File: src/rtl/wb_arbiter_pkg.sv
// ============================================================================
// Module   : wb_arbiter_pkg
// Brief    : Shared types and constants for the write-back arbiter.
// Revision : 1.0 - initial release
// ============================================================================
`default_nettype none

package wb_arbiter_pkg;

    localparam int XLEN         = 32;
    localparam int WB_TAG_WIDTH = 8;
    localparam int N_WB_SRC     = 4;

    localparam int WB_SRC_ALU = 0;
    localparam int WB_SRC_LSU = 1;
    localparam int WB_SRC_MUL = 2;
    localparam int WB_SRC_DIV = 3;

    typedef struct packed {
        logic [4:0]              rd_addr;
        logic [XLEN-1:0]         data;
        logic [WB_TAG_WIDTH-1:0] tag;
    } wb_req_t;

endpackage

`default_nettype wire

File: src/rtl/wb_hold_buf.sv
// ============================================================================
// Module   : wb_hold_buf
// Brief    : One-entry result holding buffer with load, drain and flush.
// Revision : 1.0 - initial release
// ============================================================================
`default_nettype none

module wb_hold_buf #(
    parameter int W = 8
) (
    input  logic         clk,
    input  logic         rstn,
    input  logic         i_flush,
    input  logic         i_load,
    input  logic         i_drain,
    input  logic [W-1:0] i_data,
    output logic         o_valid,
    output logic [W-1:0] o_data
);

    logic         r_valid;
    logic [W-1:0] r_data;

    // Flush wins over a same-cycle load so a result accepted while flushing is dropped.
    always_ff @(posedge clk or negedge rstn) begin
        if (!rstn) begin
            r_valid <= 1'b0;
        end else if (i_flush) begin
            r_valid <= 1'b0;
        end else if (i_load) begin
            r_valid <= 1'b1;
        end else if (i_drain) begin
            r_valid <= 1'b0;
        end
    end

    always_ff @(posedge clk or negedge rstn) begin
        if (!rstn) begin
            r_data <= '0;
        end else if (i_load) begin
            r_data <= i_data;
        end
    end

    assign o_valid = r_valid;
    assign o_data  = r_data;

endmodule

`default_nettype wire

File: src/rtl/wb_arbiter.sv
// ============================================================================
// Module   : wb_arbiter
// Brief    : Schedules the register-file write port among ALU/LSU/MUL/DIV.
//            Optional macro WB_ARB_RR_EN: round-robin among LSU/MUL/DIV.
// Revision : 1.0 - initial release
// ============================================================================
`default_nettype none

module wb_arbiter
    import wb_arbiter_pkg::*;
#(
    parameter int N_SRC     = N_WB_SRC,
    parameter int TAG_WIDTH = WB_TAG_WIDTH
) (
    input  logic                            clk,
    input  logic                            rstn,
    input  logic                            pipe_flush,
    input  logic [N_SRC-1:0]                req_valid,
    output logic [N_SRC-1:0]                req_ready,
    input  logic [N_SRC-1:0][4:0]           req_rd_addr,
    input  logic [N_SRC-1:0][XLEN-1:0]      req_data,
    input  logic [N_SRC-1:0][TAG_WIDTH-1:0] req_tag,
    output logic                            exu_wb_rd_wr_en,
    output logic [4:0]                      exu_wb_rd_addr,
    output logic [XLEN-1:0]                 exu_wb_data,
    output logic [N_SRC-1:0]                wb_pending
);

    localparam int ENTRY_W = 5 + XLEN + TAG_WIDTH;

    logic [N_SRC-1:0]                w_buf_valid;
    logic [N_SRC-1:0]                w_unmasked;
    logic [N_SRC-1:0]                w_elig;
    logic [N_SRC-1:0]                w_grant;
    logic [N_SRC-1:0][4:0]           w_rd;
    logic [N_SRC-1:0][XLEN-1:0]      w_data;
    logic [N_SRC-1:0][TAG_WIDTH-1:0] w_tag;
    logic [TAG_WIDTH-1:0]            w_age_diff;
    logic                            w_found;
    logic [4:0]                      w_sel_rd;
    logic [XLEN-1:0]                 w_sel_data;

    logic                            r_wr_en;
    logic [4:0]                      r_rd_addr;
    logic [XLEN-1:0]                 r_data;

    generate
        for (genvar i = 0; i < N_SRC; i++) begin : g_buf
            logic [ENTRY_W-1:0] w_entry;

            wb_hold_buf #(.W(ENTRY_W)) u_hold_buf (
                .clk     (clk),
                .rstn    (rstn),
                .i_flush (pipe_flush),
                .i_load  (req_valid[i] & req_ready[i]),
                .i_drain (w_grant[i]),
                .i_data  ({req_rd_addr[i], req_data[i], req_tag[i]}),
                .o_valid (w_buf_valid[i]),
                .o_data  (w_entry)
            );

            assign {w_rd[i], w_data[i], w_tag[i]} = w_entry;
        end
    endgenerate

    assign req_ready  = ~w_buf_valid | w_grant;
    assign wb_pending = w_buf_valid;

    // Hold back any entry that has an older pending write to the same rd (WAW order).
    always_comb begin
        w_unmasked = w_buf_valid;
        w_age_diff = '0;
        for (int i = 0; i < N_SRC; i++) begin
            for (int j = 0; j < N_SRC; j++) begin
                if ((i != j) && w_buf_valid[i] && w_buf_valid[j] && (w_rd[i] == w_rd[j])) begin
                    w_age_diff = w_tag[j] - w_tag[i];
                    if (w_age_diff[TAG_WIDTH-1]) begin
                        w_unmasked[i] = 1'b0;
                    end
                end
            end
        end
        w_elig = (|w_unmasked) ? w_unmasked : w_buf_valid;
    end

`ifdef WB_ARB_RR_EN
    localparam int PTR_W = $clog2(N_SRC);

    logic [PTR_W-1:0] r_rr_ptr;
    logic [PTR_W-1:0] w_next_ptr;

    // ALU is absolute; the rest are searched from r_rr_ptr upward, then wrap to LSU.
    always_comb begin
        w_grant    = '0;
        w_found    = 1'b0;
        w_next_ptr = r_rr_ptr;
        if (w_elig[WB_SRC_ALU]) begin
            w_grant[WB_SRC_ALU] = 1'b1;
            w_found             = 1'b1;
        end
        for (int j = 1; j < N_SRC; j++) begin
            if (!w_found && w_elig[j] && (j >= int'(r_rr_ptr))) begin
                w_grant[j] = 1'b1;
                w_found    = 1'b1;
                w_next_ptr = (j == N_SRC - 1) ? PTR_W'(WB_SRC_LSU) : PTR_W'(j + 1);
            end
        end
        for (int j = 1; j < N_SRC; j++) begin
            if (!w_found && w_elig[j] && (j < int'(r_rr_ptr))) begin
                w_grant[j] = 1'b1;
                w_found    = 1'b1;
                w_next_ptr = (j == N_SRC - 1) ? PTR_W'(WB_SRC_LSU) : PTR_W'(j + 1);
            end
        end
    end

    always_ff @(posedge clk or negedge rstn) begin
        if (!rstn) begin
            r_rr_ptr <= PTR_W'(WB_SRC_LSU);
        end else if ((|w_grant) && !w_grant[WB_SRC_ALU]) begin
            r_rr_ptr <= w_next_ptr;
        end
    end
`else
    always_comb begin
        w_grant = '0;
        w_found = 1'b0;
        for (int j = 0; j < N_SRC; j++) begin
            if (!w_found && w_elig[j]) begin
                w_grant[j] = 1'b1;
                w_found    = 1'b1;
            end
        end
    end
`endif

    always_comb begin
        w_sel_rd   = '0;
        w_sel_data = '0;
        for (int j = 0; j < N_SRC; j++) begin
            if (w_grant[j]) begin
                w_sel_rd   = w_rd[j];
                w_sel_data = w_data[j];
            end
        end
    end

    // x0 results still drain; only the write strobe is suppressed.
    always_ff @(posedge clk or negedge rstn) begin
        if (!rstn) begin
            r_wr_en   <= 1'b0;
            r_rd_addr <= '0;
            r_data    <= '0;
        end else begin
            r_wr_en <= (|w_grant) && !pipe_flush && (w_sel_rd != 5'd0);
            if ((|w_grant) && !pipe_flush) begin
                r_rd_addr <= w_sel_rd;
                r_data    <= w_sel_data;
            end
        end
    end

    assign exu_wb_rd_wr_en = r_wr_en;
    assign exu_wb_rd_addr  = r_rd_addr;
    assign exu_wb_data     = r_data;

endmodule

`default_nettype wire
File: config.mk
export PLATFORM = asap7
export DESIGN_NAME = wb_arbiter
export DESIGN_NICKNAME = d
export VERILOG_FILES = /design/src/rtl/wb_arbiter_pkg.sv /design/src/rtl/wb_hold_buf.sv /design/src/rtl/wb_arbiter.sv
export SDC_FILE = /design/constraint.sdc
export NUM_CORES = 1
export LEC_CHECK = 0
export ABC_AREA = 0
export ABC_CLOCK_PERIOD_IN_PS = 837
export BUFFER_PORTS_ARGS = -buffer_cell BUFx2_ASAP7_75t_R
export CAP_MARGIN = 20
export CORE_MARGIN = 0.5
export CORE_UTILIZATION = 62
export CORNER = TC
export DETAILED_ROUTE_END_ITERATION = 10
export PLACE_DENSITY = 0.87
export SLEW_MARGIN = 20
export SYNTH_ARGS = -nofsm -noshare
export SYNTH_HDL_FRONTEND = slang
export SYNTH_SLANG_ARGS = --single-unit
File: constraint.sdc
# times in ps, capacitances in fF
create_clock -name clk -period 837 [get_ports clk]
set_input_delay 83.7 -clock clk [delete_from_list [all_inputs] [get_ports clk]]
set_output_delay 83.7 -clock clk [all_outputs]
set_load 10 [all_outputs]
# [Yosys cells after proc, flatten, opt, wreduce, memory -nomap -nowiden]
# Index checks and enable logic that the tools add are counted.
[totals] out_inout_bits=46 register_bits=222
[classes] n_mux=51 n_reduce_logical=34 n_bitwise=6 n_eq_ne=12 n_addsub=12
[op_table] op="$mux W32" count=4
[op_table] op="$sub A8 B8 Y8" count=12
[op_table] op="$eq A5 B5 Y1" count=12
[op_table] op="$mux W1" count=42
[op_table] op="$logic_and A1 B1 Y1" count=23
[op_table] op="$mux W5" count=4
[op_table] op="$reduce_bool A3 Y1" count=4
[op_table] op="$reduce_or A4 Y1" count=2
[op_table] op="$reduce_bool A5 Y1" count=1
[op_table] op="$and A1 B1 Y1" count=4
[op_table] op="$logic_not A1 Y1" count=4
[op_table] op="$mux W4" count=1
[op_table] op="$not A4 Y4" count=1
[op_table] op="$or A4 B4 Y4" count=1

# [Depth between registers and ports, before layout]
# Gate-level depths: netlist (run 1).
[logic_depth] depth_word=23 mapped_depth=16 depth_no_buf=12

# [Hierarchy]
# A second synthesis (run 1) with hierarchy kept.
[unflattened] hier_cells=1373 area_unflattened_um2=195.182
[by_module_without_submodules] module="wb_hold_buf" instances=4 cells_each=196 area_each_um2=30.166 seq_area_each_um2=17.438
[by_module_without_submodules] module="wb_arbiter" instances=1 cells_each=589 area_each_um2=74.518 seq_area_each_um2=14.405

# [Worst setup path before layout (run 1)]
# Ideal clock, no wire load.
[synth_path] path_kind="flip-flop to flip-flop" start="reg g_buf[1].u_hold_buf.r_data[41]" end="reg g_buf[1].u_hold_buf.r_data[4]" synth_period_minus_slack_ps=476.4 path_buffers=3 slack_ps=360.6 arrival_ps=457.6 required_time_ps=818.2 stages_incl_launch_ff=16 path_cell_list="DFFASRHQNx1 > INVx1 > OA222x2 > AND5x1 > AND3x1 > AND2x2 > AOI211x1 > AND3x1 > AO32x1 > OR2x2 > BUFx6f > AND2x4 > BUFx12f > BUFx12f > NAND2x1 > OA21x2"
[synth_between] elab_chain_len=15 word_cells_on_any_way=36 cone_classes="eq/ne (6); mux (19); bitwise (2); reduce/logical (9)"
[synth_rtl] element="start: declaration" line="wb_hold_buf.sv:22" source="logic [W-1:0] r_data;"
[synth_rtl] element="start signal: assignment" line="wb_hold_buf.sv:41" source="r_data <= i_data;"
[synth_rtl] element="$eq A5 B5 Y1" line="wb_arbiter.sv:75" source="if ((i != j) && w_buf_valid[i] && w_buf_valid[j] && (w_rd[i] == w_rd[j])) begin"
[synth_rtl] element="$logic_and A1 B1 Y1" line="wb_arbiter.sv:75"
[synth_rtl] element="$mux W1" line="wb_arbiter.sv:75"
[synth_rtl] element="$mux W1" line="wb_arbiter.sv:77" source="if (w_age_diff[TAG_WIDTH-1]) begin"
[synth_rtl] element="$mux W1" line="wb_arbiter.sv:75"
[synth_rtl] element="$mux W1" line="wb_arbiter.sv:77"
[synth_rtl] element="$mux W1" line="wb_arbiter.sv:75"
[synth_rtl] element="$reduce_or A4 Y1" line="wb_arbiter.sv:83" source="w_elig = (|w_unmasked) ? w_unmasked : w_buf_valid;"
[synth_rtl] element="$mux W4 *" line="wb_arbiter.sv:83"
[synth_rtl] element="$mux W1" line="wb_arbiter.sv:129" source="if (!w_found && w_elig[j]) begin"
[synth_rtl] element="$logic_not A1 Y1" line="wb_arbiter.sv:129"
[synth_rtl] element="$logic_and A1 B1 Y1 *" line="wb_arbiter.sv:129"
[synth_rtl] element="$mux W1 *" line="wb_arbiter.sv:129"
[synth_rtl] element="$or A4 B4 Y4 *" line="wb_arbiter.sv:66" source="assign req_ready = ~w_buf_valid | w_grant;"
[synth_rtl] element="net req_ready[1]" line="wb_arbiter.sv:19" source="output logic [N_SRC-1:0] req_ready,"
[synth_rtl] element="$and A1 B1 Y1 *" line="wb_arbiter.sv:55" source=".i_load (req_valid[i] & req_ready[i]),"
# The timed path passes the listed nets; every way through them passes the cells marked *.
# A chain may end at the register's enable or synchronous reset.

# [Worst setup path after layout (run 1)]
[layout_path] start="reg g_buf[2].u_hold_buf.r_data[4]" end="out req_ready[1]"
[layout_between] elab_chain_len=14 word_cells_on_any_way=29 cone_classes="add/sub (6); mux (19); bitwise (1); reduce/logical (3)"
[layout_rtl] element="start: declaration" line="wb_hold_buf.sv:22"
[layout_rtl] element="start signal: assignment" line="wb_hold_buf.sv:41"
[layout_rtl] element="$sub A8 B8 Y8" line="wb_arbiter.sv:76" source="w_age_diff = w_tag[j] - w_tag[i];"
[layout_rtl] element="$mux W1" line="wb_arbiter.sv:77"
[layout_rtl] element="$mux W1" line="wb_arbiter.sv:75"
[layout_rtl] element="$mux W1" line="wb_arbiter.sv:77"
[layout_rtl] element="$mux W1" line="wb_arbiter.sv:75"
[layout_rtl] element="$mux W1" line="wb_arbiter.sv:77"
[layout_rtl] element="$mux W1" line="wb_arbiter.sv:75"
[layout_rtl] element="$reduce_or A4 Y1" line="wb_arbiter.sv:83"
[layout_rtl] element="$mux W4 *" line="wb_arbiter.sv:83"
[layout_rtl] element="$mux W1" line="wb_arbiter.sv:129"
[layout_rtl] element="$logic_not A1 Y1" line="wb_arbiter.sv:129"
[layout_rtl] element="$logic_and A1 B1 Y1 *" line="wb_arbiter.sv:129"
[layout_rtl] element="$mux W1 *" line="wb_arbiter.sv:129"
[layout_rtl] element="$or A4 B4 Y4 *" line="wb_arbiter.sv:66"
[layout_rtl] element="end: declaration" line="wb_arbiter.sv:19"
# Every way passes the cells marked *; elsewhere a longest branch is shown, timed or not.

==> summary.md, run 1 <==
| Metric | Value |
|---|---|
| DR vias/cell | `7.12` |
| Clk network pwr share | `26.2%` |
| Status | `complete, no violations` |
| Worst VDD drop | `1350 µV` |
| Fillers | `1326` |
| Slew HR | `18.1%` |
| Post-Synthesis Cells | `1269` |
| DR pass1 iterations | `4` |
| NetSw | `0.373 mW` |
| Reg2reg setup slack | `172 ps` |
| Final setup vio count | `0` |
| Crit path kind | `flip-flop to output pin` |
| Slew Viols, Final | `0` |
| DIE AREA | `337 µm²` |
| Final WL | `4.30 mm` |
| Async SR Flop Fraction | `100%` |
| Worst EP arrival | `589 ps` |
| MaxCap Viol Count | `0` |
| Clock latency on the worst-skew pair | `104 ps` |
| Setup TNS | `0 ps` |
| Diodes inserted | `0` |
| Final hold violations | `0` |
| Hold/Removal Path Class | `input pin to flip-flop` |
| Hold path start | `req_tag[6]` |
| Fmax | `1490 MHz` |
| Layout Utilization | `76.1%` |
| Drt wl/cell | `2.18 µm` |
| Netlist cell types | `47` |
| Htree depth | `1` |
| CP Capture Type | `output pin` |
| Unrepaired setup endpoints after global routing | `false` |
| Crit path time final | `673 ps` |
| Core box area | `299 µm²` |
| RePlAce Congestion | `0.598` |
| Ys flop type | `DFFASRHQNx1` |
| CTS root buffer | `BUFx4` |
| Clk buf depth | `3` |
| Setup WS pre-CTS | `195 ps` |
| NumNets Final | `2013` |
| Cell row count | `64` |
| Worst r2r src | `g_buf[2].u_hold_buf.o_data[6]` |
| Hpwl dp | `2.80 mm` |
| CTS tree | `done` |
| I/O pins | `233` |
| Worst Tran Pin Value | `262 ps` |
| CTS sink cnt | `222` |
| DR iter-0 viols | `311` |
| Hold EP | `g_buf[0].u_hold_buf.o_data[6]` |
| CP top delay family | `simple AND/OR/NAND/NOR gates` |
| #FFs+latches synth | `222` |
| Vias | `14000` |
| Worst EP required | `753 ps` |
| Vias in the first global route | `12600` |
| Sequential area share after synthesis | `45.0%` |
| Overall Global Routing Usage | `14.5%` |
| Max incr delay on CP | `99 ps` |
| Clock-pin slew on the worst setup and hold paths | `16 ps` |
| Overall die width | `18.4 µm` |
| Synth Warn # | `1` |
| Worst path cell trace | `INVx4, AND2x2, OR5x1, OR3x1, AND4x1, AOI211x1, AND3x1, AO32x1, BUFx3, OR2x2, BUFx2` |
| Startpoint types | `flip-flop` |
| Avg Cell Area, Syn | `0.147 µm²` |
| Area post-placement | `208 µm²` |
| Pint | `0.644 mW` |
| Hold Crit Depth | `2` |
| Slowest CP cell | `DFFASRHQNx1` |
| M4 WL | `623 µm` |
| Worst Path Buf+Inv | `3` |
| Reg power frac | `37.4%` |
| Clock buffer count from CTS | `27` |
| Die height | `18.4 µm` |
| Overall power | `1.02 mW` |
| Critical-path maximum fanout | `38` |
| Final worst-path cycle share | `80.4%` |
| Share of cells above drive strength 1 | `39.2%` |
| Worst r2r path cells | `13` |
| First-pass GRT wire length | `6.33 mm` |
| Largest net degree at the start of global routing | `125` |
| Initial core utilization | `62.6%` |
| Post-detailed-route count of antenna-violating nets | `0` |
| PostCTS Resize Cnt | `0` |
| Final WS setup | `164 ps` |
| WL M2 | `1.31 mm` |
| Post-route DRC | `0` |
| GR Overflow Total | `0` |
| M3 wire length | `2.22 mm` |
| Worst flop-to-flop path endpoint | `g_buf[3].u_hold_buf.o_data[33]` |
| Comb power frac | `36.5%` |
| Power per standard cell area | `4470 nW/µm²` |
| Switching share of power | `36.6%` |
| Number of port buffers | `232` |
| Final instance area | `227 µm²` |
| Post-synthesis cell area | `187 µm²` |
| Layout area overhead | `21.6%` |
| Clock Skew | `11.6 ps` |
| P_leak | `146 nW` |
[flip-flops by register name (all words and copies together), names as in the netlist]
signal and cells:
exu_wb_rd_wr_en 1, exu_wb_data 32, exu_wb_rd_addr 5, g_buf.u_hold_buf.o_data 180
g_buf.u_hold_buf.o_valid 4
[worst reg2reg max path: cells and delay by family, from the launching register on]
| kind | cells | stage delay, ps |
|---|---|---|
| simple gates | 9 | 422 |
| compound gates | 2 | 61 |
| flops | 1 | 97 |
| buf+inv | 2 | 77 |
[Yosys cell counts (4+ instances only)]
| cell type | n | area [µm²] |
|---|---|---|
| NOR2x2 | 30 | 4.37 |
| AND3x1 | 6 | 0.525 |
| AND4x1 | 11 | 1.12 |
| OR3x1 | 43 | 3.76 |
| MAJx2 | 13 | 1.71 |
| AO21x1 | 152 | 13.3 |
| AOI21x1 | 9 | 1.05 |
| OR5x1 | 4 | 0.467 |
| INVx2 | 10 | 0.583 |
| OAI22x1 | 37 | 5.39 |
| BUFx3 | 24 | 2.10 |
| NAND2x1 | 42 | 3.67 |
| BUFx6f | 14 | 2.04 |
| AO21x2 | 39 | 3.98 |
| NAND3x1 | 5 | 0.802 |
| OR4x1 | 5 | 0.510 |
| OA22x2 | 5 | 0.729 |
| BUFx12f | 12 | 3.15 |
| AOI22x1 | 4 | 0.583 |
| OAI21x1 | 6 | 0.700 |
| AND2x2 | 41 | 3.59 |
| AO22x1 | 37 | 4.86 |
| AOI221x1 | 5 | 1.02 |
| NOR3x1 | 4 | 0.642 |
| XNOR2x2 | 42 | 6.74 |
| INVx1 | 149 | 6.52 |
| NOR2x1 | 150 | 13.1 |
| BUFx4f | 6 | 0.700 |
| OA211x2 | 23 | 2.68 |
| OR2x2 | 6 | 0.525 |
| DFFASRHQNx1 | 222 | 84.2 |
| BUFx2 | 37 | 2.70 |
| OA21x2 | 50 | 5.10 |
[power by group through the flow]
stage	combinational (mW)	clock, mW	sequential, mW
after CTS	0.357	0.267	0.379
after floorplan	0.319	0	0.367
after global placement	0.347	0	0.384
final	0.371	0.266	0.380
after global routing	0.384	0.277	0.383
after detailed placement	0.351	0	0.385
[what timing repair did]
action | CTS | global route
setup endpoints to repair | 0 | 0
setup buffers | 0 | 0
hold endpoints to repair | 68 | 120
hold buffers | 59 | 97
[layout by cell type (no fill, tap or decap), types with 9 or more instances in the layout]
cell type / instances
AND2x2: 41
AND4x1: 11
AO21x1: 151
AO21x2: 40
AO22x1: 37
AOI21x1: 9
BUFx2: 397
BUFx8: 29
DFFASRHQNx1: 222
INVx1: 149
INVx2: 10
MAJx2: 13
NAND2x1: 42
NOR2x1: 150
NOR2x2: 30
OA211x2: 23
OA21x2: 50
OAI22x1: 37
OR3x1: 43
TIEHIx1: 222
XNOR2x2: 42
[worst max path at each step]
stage / start / end / cells after the start
2_1_floorplan: g_buf[1].u_hold_buf.o_data[41] / g_buf[1].u_hold_buf.o_data[4] / 15
3_3_place_gp: g_buf[2].u_hold_buf.o_data[4] / g_buf[1].u_hold_buf.o_data[16] / 13
3_5_place_dp: g_buf[2].u_hold_buf.o_data[4] / g_buf[1].u_hold_buf.o_data[16] / 13
4_1_cts: g_buf[2].u_hold_buf.o_data[4] / req_ready[1] / 11
5_1_grt: g_buf[2].u_hold_buf.o_data[6] / req_ready[3] / 11
6_report: g_buf[2].u_hold_buf.o_data[4] / req_ready[1] / 11
[metrics by stage]
| step | hold slack (ps) | std cells |
|---|---|---|
| after floorplan | 62.5 | 1490 |
| after global placement | 71.0 | 1767 |
| after detailed placement | 70.6 | 1767 |
| after CTS | 0.0409 | 1874 |
| after global routing | -0.597 | 1973 |
| final | 4.29 | 1973 |
[logic make-up after synthesis]
group	share of synthesized area, %
buf+inv	9.60
flops	45.0
other cells	0.0234
fa+ha+maj	0.912
xor+xnor	3.86
simple gates	18.1
compound gates	22.5
[routing by layer]
metal	GRT usage (%)	part of all wire, %	vias to the layer above
M2	33.6	30	7483
M6	0	0	0
M4	4.06	15	188
M7	0	0	-
M3	30.5	52	1274
M5	2.79	3.5	0
M1	-	-	5100
[area by class of cell]
class,count,area (µm²),area share [%]
Timing Repair Buffer,400,30.4,13.4
Sequential cell,222,84.2,37.0
Tie cell,222,9.71,4.27
Tap cell,128,3.73,1.64
Multi-Input combinational cell,792,84.8,37.3
Inverter,161,7.26,3.19
Clock inverter,3,0.539,0.237
Clock buffer,45,6.72,2.96
(Power assumes the default switching activity.)
==> run 2: changes to the inputs <==
Settings changed: ABC_AREA 0 to 1, ABC_CLOCK_PERIOD_IN_PS 837 to 690, CORE_UTILIZATION 62 to 59, PLACE_DENSITY 0.87 to 0.83.
Clock period 837 ps to 690 ps, I/O delays scaled along.
==> run 2 against run 1 <==
Setup slack got worse by 130 ps. Sequential power increased by 19%. Highest routed layer unchanged. Critical path type unchanged. Non-clock buffer count increased by 77. Synthesized cell count grew 22%. Clock power is 28% higher. Core utilization down 2.7 points. Cell count up 18%. Combinational power rose by 74%. Register-to-register slack worse by 89 ps. Critical path depth rose by 7. Count of clock-buffer cells in the layout increased by 1. Sequential share of layout area fell by 5.3 points.
==> summary.md, run 2 <==
| Metric | Value |
|---|---|
| Post-route DRC | `0` |
| Async SR Flop Fraction | `100%` |
| Post-Synthesis Cells | `1543` |
| Worst r2r path cells | `20` |
| Die height | `20.2 µm` |
| Critical-path maximum fanout | `10` |
| Netlist cell types | `39` |
| Clock-pin slew on the worst setup and hold paths | `16 ps` |
| Hold path start | `req_data[24]` |
| Worst EP required | `621 ps` |
| #FFs+latches synth | `222` |
| Post-synthesis cell area | `217 µm²` |
| Clk buf depth | `3` |
| GR Overflow Total | `0` |
| DR pass1 iterations | `4` |
| Vias in the first global route | `15200` |
| P_leak | `179 nW` |
| Share of cells above drive strength 1 | `39.1%` |
| CTS sink cnt | `222` |
| Commonest non-fill, non-tap cell in the layout | `BUFx2` |
| Setup TNS | `0 ps` |
| First-pass GRT wire length | `7.62 mm` |
| Overall die width | `20.2 µm` |
| Final setup vio count | `0` |
| Number of port buffers | `232` |
| Cell row count | `70` |
| Most numerous cell in the Yosys netlist | `DFFASRHQNx1` |
| Hold EP | `g_buf[0].u_hold_buf.o_data[32]` |
| Share of the synthesized area in the top cell type | `38.7%` |
| DR vias/cell | `7.00` |
| Vias | `16300` |
| DR iter-0 viols | `265` |
| Hold/Removal Path Class | `input pin to flip-flop` |
| Hold Crit Depth | `3` |
| Largest cells by area after synthesis | `DFFASRHQNx1 39%, NAND2x1 7.2%, NOR2x1 6.9%` |
| NumNets Final | `2357` |
| Avg Cell Area, Syn | `0.141 µm²` |
| Diodes inserted | `0` |
| Worst flop-to-flop path endpoint | `g_buf[2].u_hold_buf.o_data[28]` |
| Crit path kind | `flip-flop to output pin` |
| Ys flop type | `DFFASRHQNx1` |
| Power per standard cell area | `5410 nW/µm²` |
| Layout area overhead | `22.1%` |
| Top post-synthesis cells by count | `222 x DFFASRHQNx1, 178 x NAND2x1, 171 x NOR2x1` |
| Hpwl dp | `3.49 mm` |
| Leading area contributor after synthesis | `DFFASRHQNx1` |
| Largest net degree at the start of global routing | `127` |
| Worst VDD drop | `1610 µV` |
| RePlAce Congestion | `0.578` |
| CTS root buffer | `BUFx4` |
| Htree depth | `1` |
| Core box area | `361 µm²` |
| Reg2reg setup slack | `83 ps` |
| DIE AREA | `408 µm²` |
| Final WL | `5.01 mm` |
| Synth Warn # | `1` |
| Overall power | `1.44 mW` |
| Final worst-path cycle share | `94.6%` |
| Post-detailed-route count of antenna-violating nets | `0` |
| Final hold violations | `0` |
| Overall Global Routing Usage | `14.5%` |
| Max reg flops | `180` |
| Sequential area share after synthesis | `38.7%` |
| Slew Viols, Final | `0` |
| Unrepaired setup endpoints after global routing | `false` |
| Initial core utilization | `60.2%` |
| Clock buffer count from CTS | `27` |
| Worst EP arrival | `584 ps` |
| Slew HR | `20.5%` |
| Drt wl/cell | `2.15 µm` |
| Status | `complete, no violations` |
| Worst Tran Pin Value | `254 ps` |
| CTS tree | `done` |
| MaxCap Viol Count | `0` |
| Crit path time final | `653 ps` |
| Worst r2r src | `g_buf[1].u_hold_buf.o_data[6]` |
| Clock latency on the worst-skew pair | `99 ps` |
| Startpoint types | `flip-flop` |
| I/O pins | `233` |
| Clock Skew | `8.79 ps` |
| CP Capture Type | `output pin` |
| Fmax | `1530 MHz` |
| PostCTS Resize Cnt | `0` |
| Most frequent cells in the layout | `411 x BUFx2, 222 x DFFASRHQNx1, 222 x TIEHIx1` |
| Fillers | `1635` |
==> run 2: metrics by stage <==
step           util, %  instance area, µm²  hold WS (ps)  instances  setup slack (ps)
2_1_floorplan        -                 227          47.8       1764               150
3_3_place_gp      66.5                 240          55.5       2066              74.2
3_5_place_dp      66.5                 240          56.1       2066              60.2
4_1_cts           71.4                 258         0.152       2255              2.56
5_1_grt           73.4                 265         0.277       2328              11.1
6_report          73.4                 265          5.42       2328              37.4
==> run 2: worst max-delay path by stage <==
stage | cells past startpoint | end | startpoint | slack [ps]
2_1_floorplan | 22 | g_buf[2].u_hold_buf.o_data[42] | g_buf[2].u_hold_buf.o_data[6] | 150
3_3_place_gp | 19 | g_buf[3].u_hold_buf.o_data[36] | g_buf[2].u_hold_buf.o_data[5] | 74
3_5_place_dp | 18 | g_buf[3].u_hold_buf.o_data[36] | g_buf[2].u_hold_buf.o_data[6] | 60
4_1_cts | 19 | req_ready[3] | g_buf[2].u_hold_buf.o_data[5] | 3
5_1_grt | 21 | req_ready[3] | g_buf[2].u_hold_buf.o_data[4] | 11
6_report | 18 | req_ready[3] | g_buf[1].u_hold_buf.o_data[6] | 37
==> run 2: logic make-up after synthesis <==
| kind of cell | count (synthesis) | share of synthesized area, % |
|---|---|---|
| fa+ha+maj | 2 | 0.121 |
| simple gates | 504 | 22.8 |
| other cells | 1 | 0.0201 |
| xor+xnor | 74 | 5.50 |
| flops | 222 | 38.7 |
| buf+inv | 263 | 8.77 |
| compound gates | 477 | 24.1 |
==> run 2: report_power, final <==
part           internal (mW)  switching, mW  total [mW]  leakage [nW]
Sequential             0.398         0.0526       0.451          39.2
Clock                  0.200          0.140       0.340          9.94
Combinational          0.259          0.386       0.646           130
==> run 2: worst max-delay path, stage by stage, from the launching register on <==
cell and delay (ps):
DFFASRHQNx1 65, BUFx3 37, XOR2x2 41, NOR2x1 20, NAND2x1 27, OAI21x1 18
NAND2x1 17, AOI21x1 14, NOR2x1 15, NAND2x1 19, NAND2x2 19, NOR2x2 17
AOI21x1 27, NAND2x2 22, NOR2x2 25, AND2x4 27, NOR2x1 12, INVx1 12
BUFx2 39
==> run 2: what timing repair did <==
item,CTS,global route
setup buffers,2,39
endpoints found under the setup margin,1,2
gates cloned,0,0
endpoints found under the hold margin,215,39
pin swaps,0,1
hold buffers,140,33
==> run 2: layout make-up <==
class | count | area (µm²) | area share (%)
tie cells | 222 | 9.71 | 3.66
repair buffers | 477 | 38.0 | 14.3
clock buffers | 46 | 7.29 | 2.75
clock inverters | 1 | 0.0875 | 0.0330
inverters | 163 | 7.87 | 2.97
multi-input cells | 1057 | 114 | 43.0
flip-flops and latches | 222 | 84.2 | 31.7
well taps | 140 | 4.08 | 1.54
==> run 2: routing by layer <==
| layer | track usage (%) | vias to the layer above | routed length (µm) |
|---|---|---|---|
| M6 | 0 | 0 | 0 |
| M1 | - | 6000 | - |
| M5 | 3.22 | 0 | 190 |
| M4 | 3.34 | 210 | 621 |
| M7 | 0 | - | 0 |
| M3 | 31.9 | 1247 | 2680 |
| M2 | 31.9 | 8848 | 1520 |
==> run 3: changes to the inputs <==
Settings changed: CORE_MARGIN 0.5 to 2, TNS_END_PERCENT set to 50.
==> run 3 against run 2 <==
Non-clock buffer count up 73. Combinational power rose by 2%. Count of clock-buffer cells in the layout shrank 1. Sequential power is essentially flat. Register-to-register slack got worse by 7 ps. Core utilization rose by 1.6 points. Hold slack improved by 0.75 ps. Critical path depth up 2. Critical path type unchanged. Fmax is 2.1% lower.
==> summary.md, run 3 (synthesis results as in run 2) <==
| Metric | Value |
|---|---|
| Status | `complete, no violations` |
| Worst VDD drop | `1730 µV` |
| Crit path time final | `667 ps` |
| Post-detailed-route count of antenna-violating nets | `0` |
| Clock Skew | `9.59 ps` |
| Final hold violations | `0` |
| Diodes inserted | `0` |
| CP Capture Type | `output pin` |
| Power per standard cell area | `5320 nW/µm²` |
| DR pass1 iterations | `4` |
| Final worst-path cycle share | `96.6%` |
| Setup WS pre-CTS | `58.7 ps` |
| Vias in the first global route | `15300` |
| Area post-placement | `240 µm²` |
| Critical-path maximum fanout | `9` |
| Most frequent cells in the layout | `480 x BUFx2, 222 x DFFASRHQNx1, 222 x TIEHIx1` |
| Cell row count | `70` |
| Worst Tran Pin Value | `193 ps` |
| DR iter-0 viols | `364` |
| Layout area overhead | `24.7%` |
| DIE AREA | `538 µm²` |
| Hpwl dp | `3.92 mm` |
| Overall power | `1.44 mW` |
| Final WL | `5.63 mm` |
| Die height | `23.2 µm` |
| RePlAce Congestion | `0.599` |
| Vias | `16800` |
| CTS root buffer | `BUFx4` |
| Final WS setup | `23.4 ps` |
| Share of cells above drive strength 1 | `41.0%` |
| Crit path kind | `flip-flop to output pin` |
| First-pass GRT wire length | `8.22 mm` |
| Post-route DRC | `0` |
| CTS sink cnt | `222` |
| Drt wl/cell | `2.34 µm` |
| P_leak | `185 nW` |
| Hold/Removal Path Class | `input pin to flip-flop` |
| Commonest non-fill, non-tap cell in the layout | `BUFx2` |
| Max reg flops | `180` |
| Largest net degree at the start of global routing | `153` |
| Final setup vio count | `0` |
| Number of port buffers | `232` |
| Clock buffer count from CTS | `28` |
| Fmax | `1500 MHz` |
| Startpoint types | `flip-flop` |
| Clock-pin slew on the worst setup and hold paths | `17 ps` |
| GR Overflow Total | `0` |
| Initial core utilization | `60.2%` |
| MaxCap Viol Count | `0` |
| Slew Viols, Final | `0` |
| Worst EP required | `621 ps` |
| Htree depth | `1` |
| Overall die width | `23.2 µm` |
| DR vias/cell | `7.00` |
| Core box area | `361 µm²` |
| I/O pins | `233` |
| Overall Global Routing Usage | `11.9%` |
| Clk buf depth | `3` |
| CTS tree | `done` |
| Slew HR | `39.8%` |
| Fillers | `1610` |
| Final instance area | `271 µm²` |
| NumNets Final | `2431` |
| Clock latency on the worst-skew pair | `103 ps` |
| Worst EP arrival | `598 ps` |
run 3: changes by cell type in the layout (fill, tap and decap cells not counted), sizes merged:
cell	change
BUF	+72
CKINVDC	+1
run 3: layer usage:
metal  GRT usage, %  part of all wire (%)  wire, µm  vias to the layer above
M1                -                     -         -                     6148
M2             24.7                    29      1630                     9100
M3             25.6                    52      2930                     1339
M4             4.13                    14       798                      225
M5             3.51                   4.8       268                        0
M6                0                     0         0                        0
M7                0                     0         0                        -
run 3: cell type report:
cell class / instances / area [µm²] / area share, %
Clock buffer: 45 / 6.93 / 2.55
Clock inverter: 2 / 0.408 / 0.151
Inverter: 163 / 7.87 / 2.90
Multi-Input combinational cell: 1057 / 114 / 42.1
Sequential cell: 222 / 84.2 / 31.0
Tap cell: 140 / 4.08 / 1.51
Tie cell: 222 / 9.71 / 3.58
Timing Repair Buffer: 550 / 43.8 / 16.2
run 3: final timing paths:
check / start / endpoint / slack, ps / cells after the start
setup / recovery: g_buf[1].u_hold_buf.o_data[3] / req_ready[3] / 23 / 20
hold / removal: req_data[126] / g_buf[3].u_hold_buf.o_data[38] / 6 / 4
setup reg to reg: g_buf[1].u_hold_buf.o_data[3] / g_buf[1].u_hold_buf.o_data[29] / 76 / 21
hold reg to reg: g_buf[3].u_hold_buf.o_data[29] / g_buf[3].u_hold_buf.o_data[29] / 56 / 1
max in group asynchronous: rstn / exu_wb_data[7] / 426 / 7
min in group asynchronous: rstn / g_buf[2].u_hold_buf.o_data[39] / 17 / 4
run 3: through the flow:
step | util [%] | TNS (ps) | hold slack, ps | instances
global route | 75.0 | -1.10 | -0.331 | 2401
CTS | 72.5 | 0 | 0.143 | 2300
detailed placement | 66.5 | 0 | 56.1 | 2065
finish | 75.0 | 0 | 6.17 | 2401
global placement | 66.5 | 0 | 55.3 | 2065
floorplan | - | 0 | 47.8 | 1764
run 3: critical path: stages (launching register included):
cell	delay (ps)
DFFASRHQNx1	81
INVx3	33
NAND2x1	20
NAND2x1	17
NOR2x1	15
NAND2x1	20
OAI21x1	18
NAND2x1	19
INVx1	12
NOR2x1	15
NOR2x1	15
NAND2x1	18
NAND2x1	16
NOR2x2	17
AOI21x1	19
NAND2x2	33
NOR2x2	29
AND2x4	28
NOR2x1	13
INVx1	14
BUFx2	38
run 3: report_power, final:
| group | internal, mW | switching, mW |
|---|---|---|
| Combinational | 0.266 | 0.392 |
| Sequential | 0.398 | 0.0543 |
| Clock | 0.189 | 0.142 |
run 3: timing repair:
| item | CTS | global route |
|---|---|---|
| endpoints found under the setup margin | 1 | 2 |
| setup buffers | 15 | 31 |
| hold endpoints to repair | 239 | 70 |
| hold buffers | 173 | 68 |
| gates resized for setup | 0 | 1 |
| gates cloned | 0 | 0 |
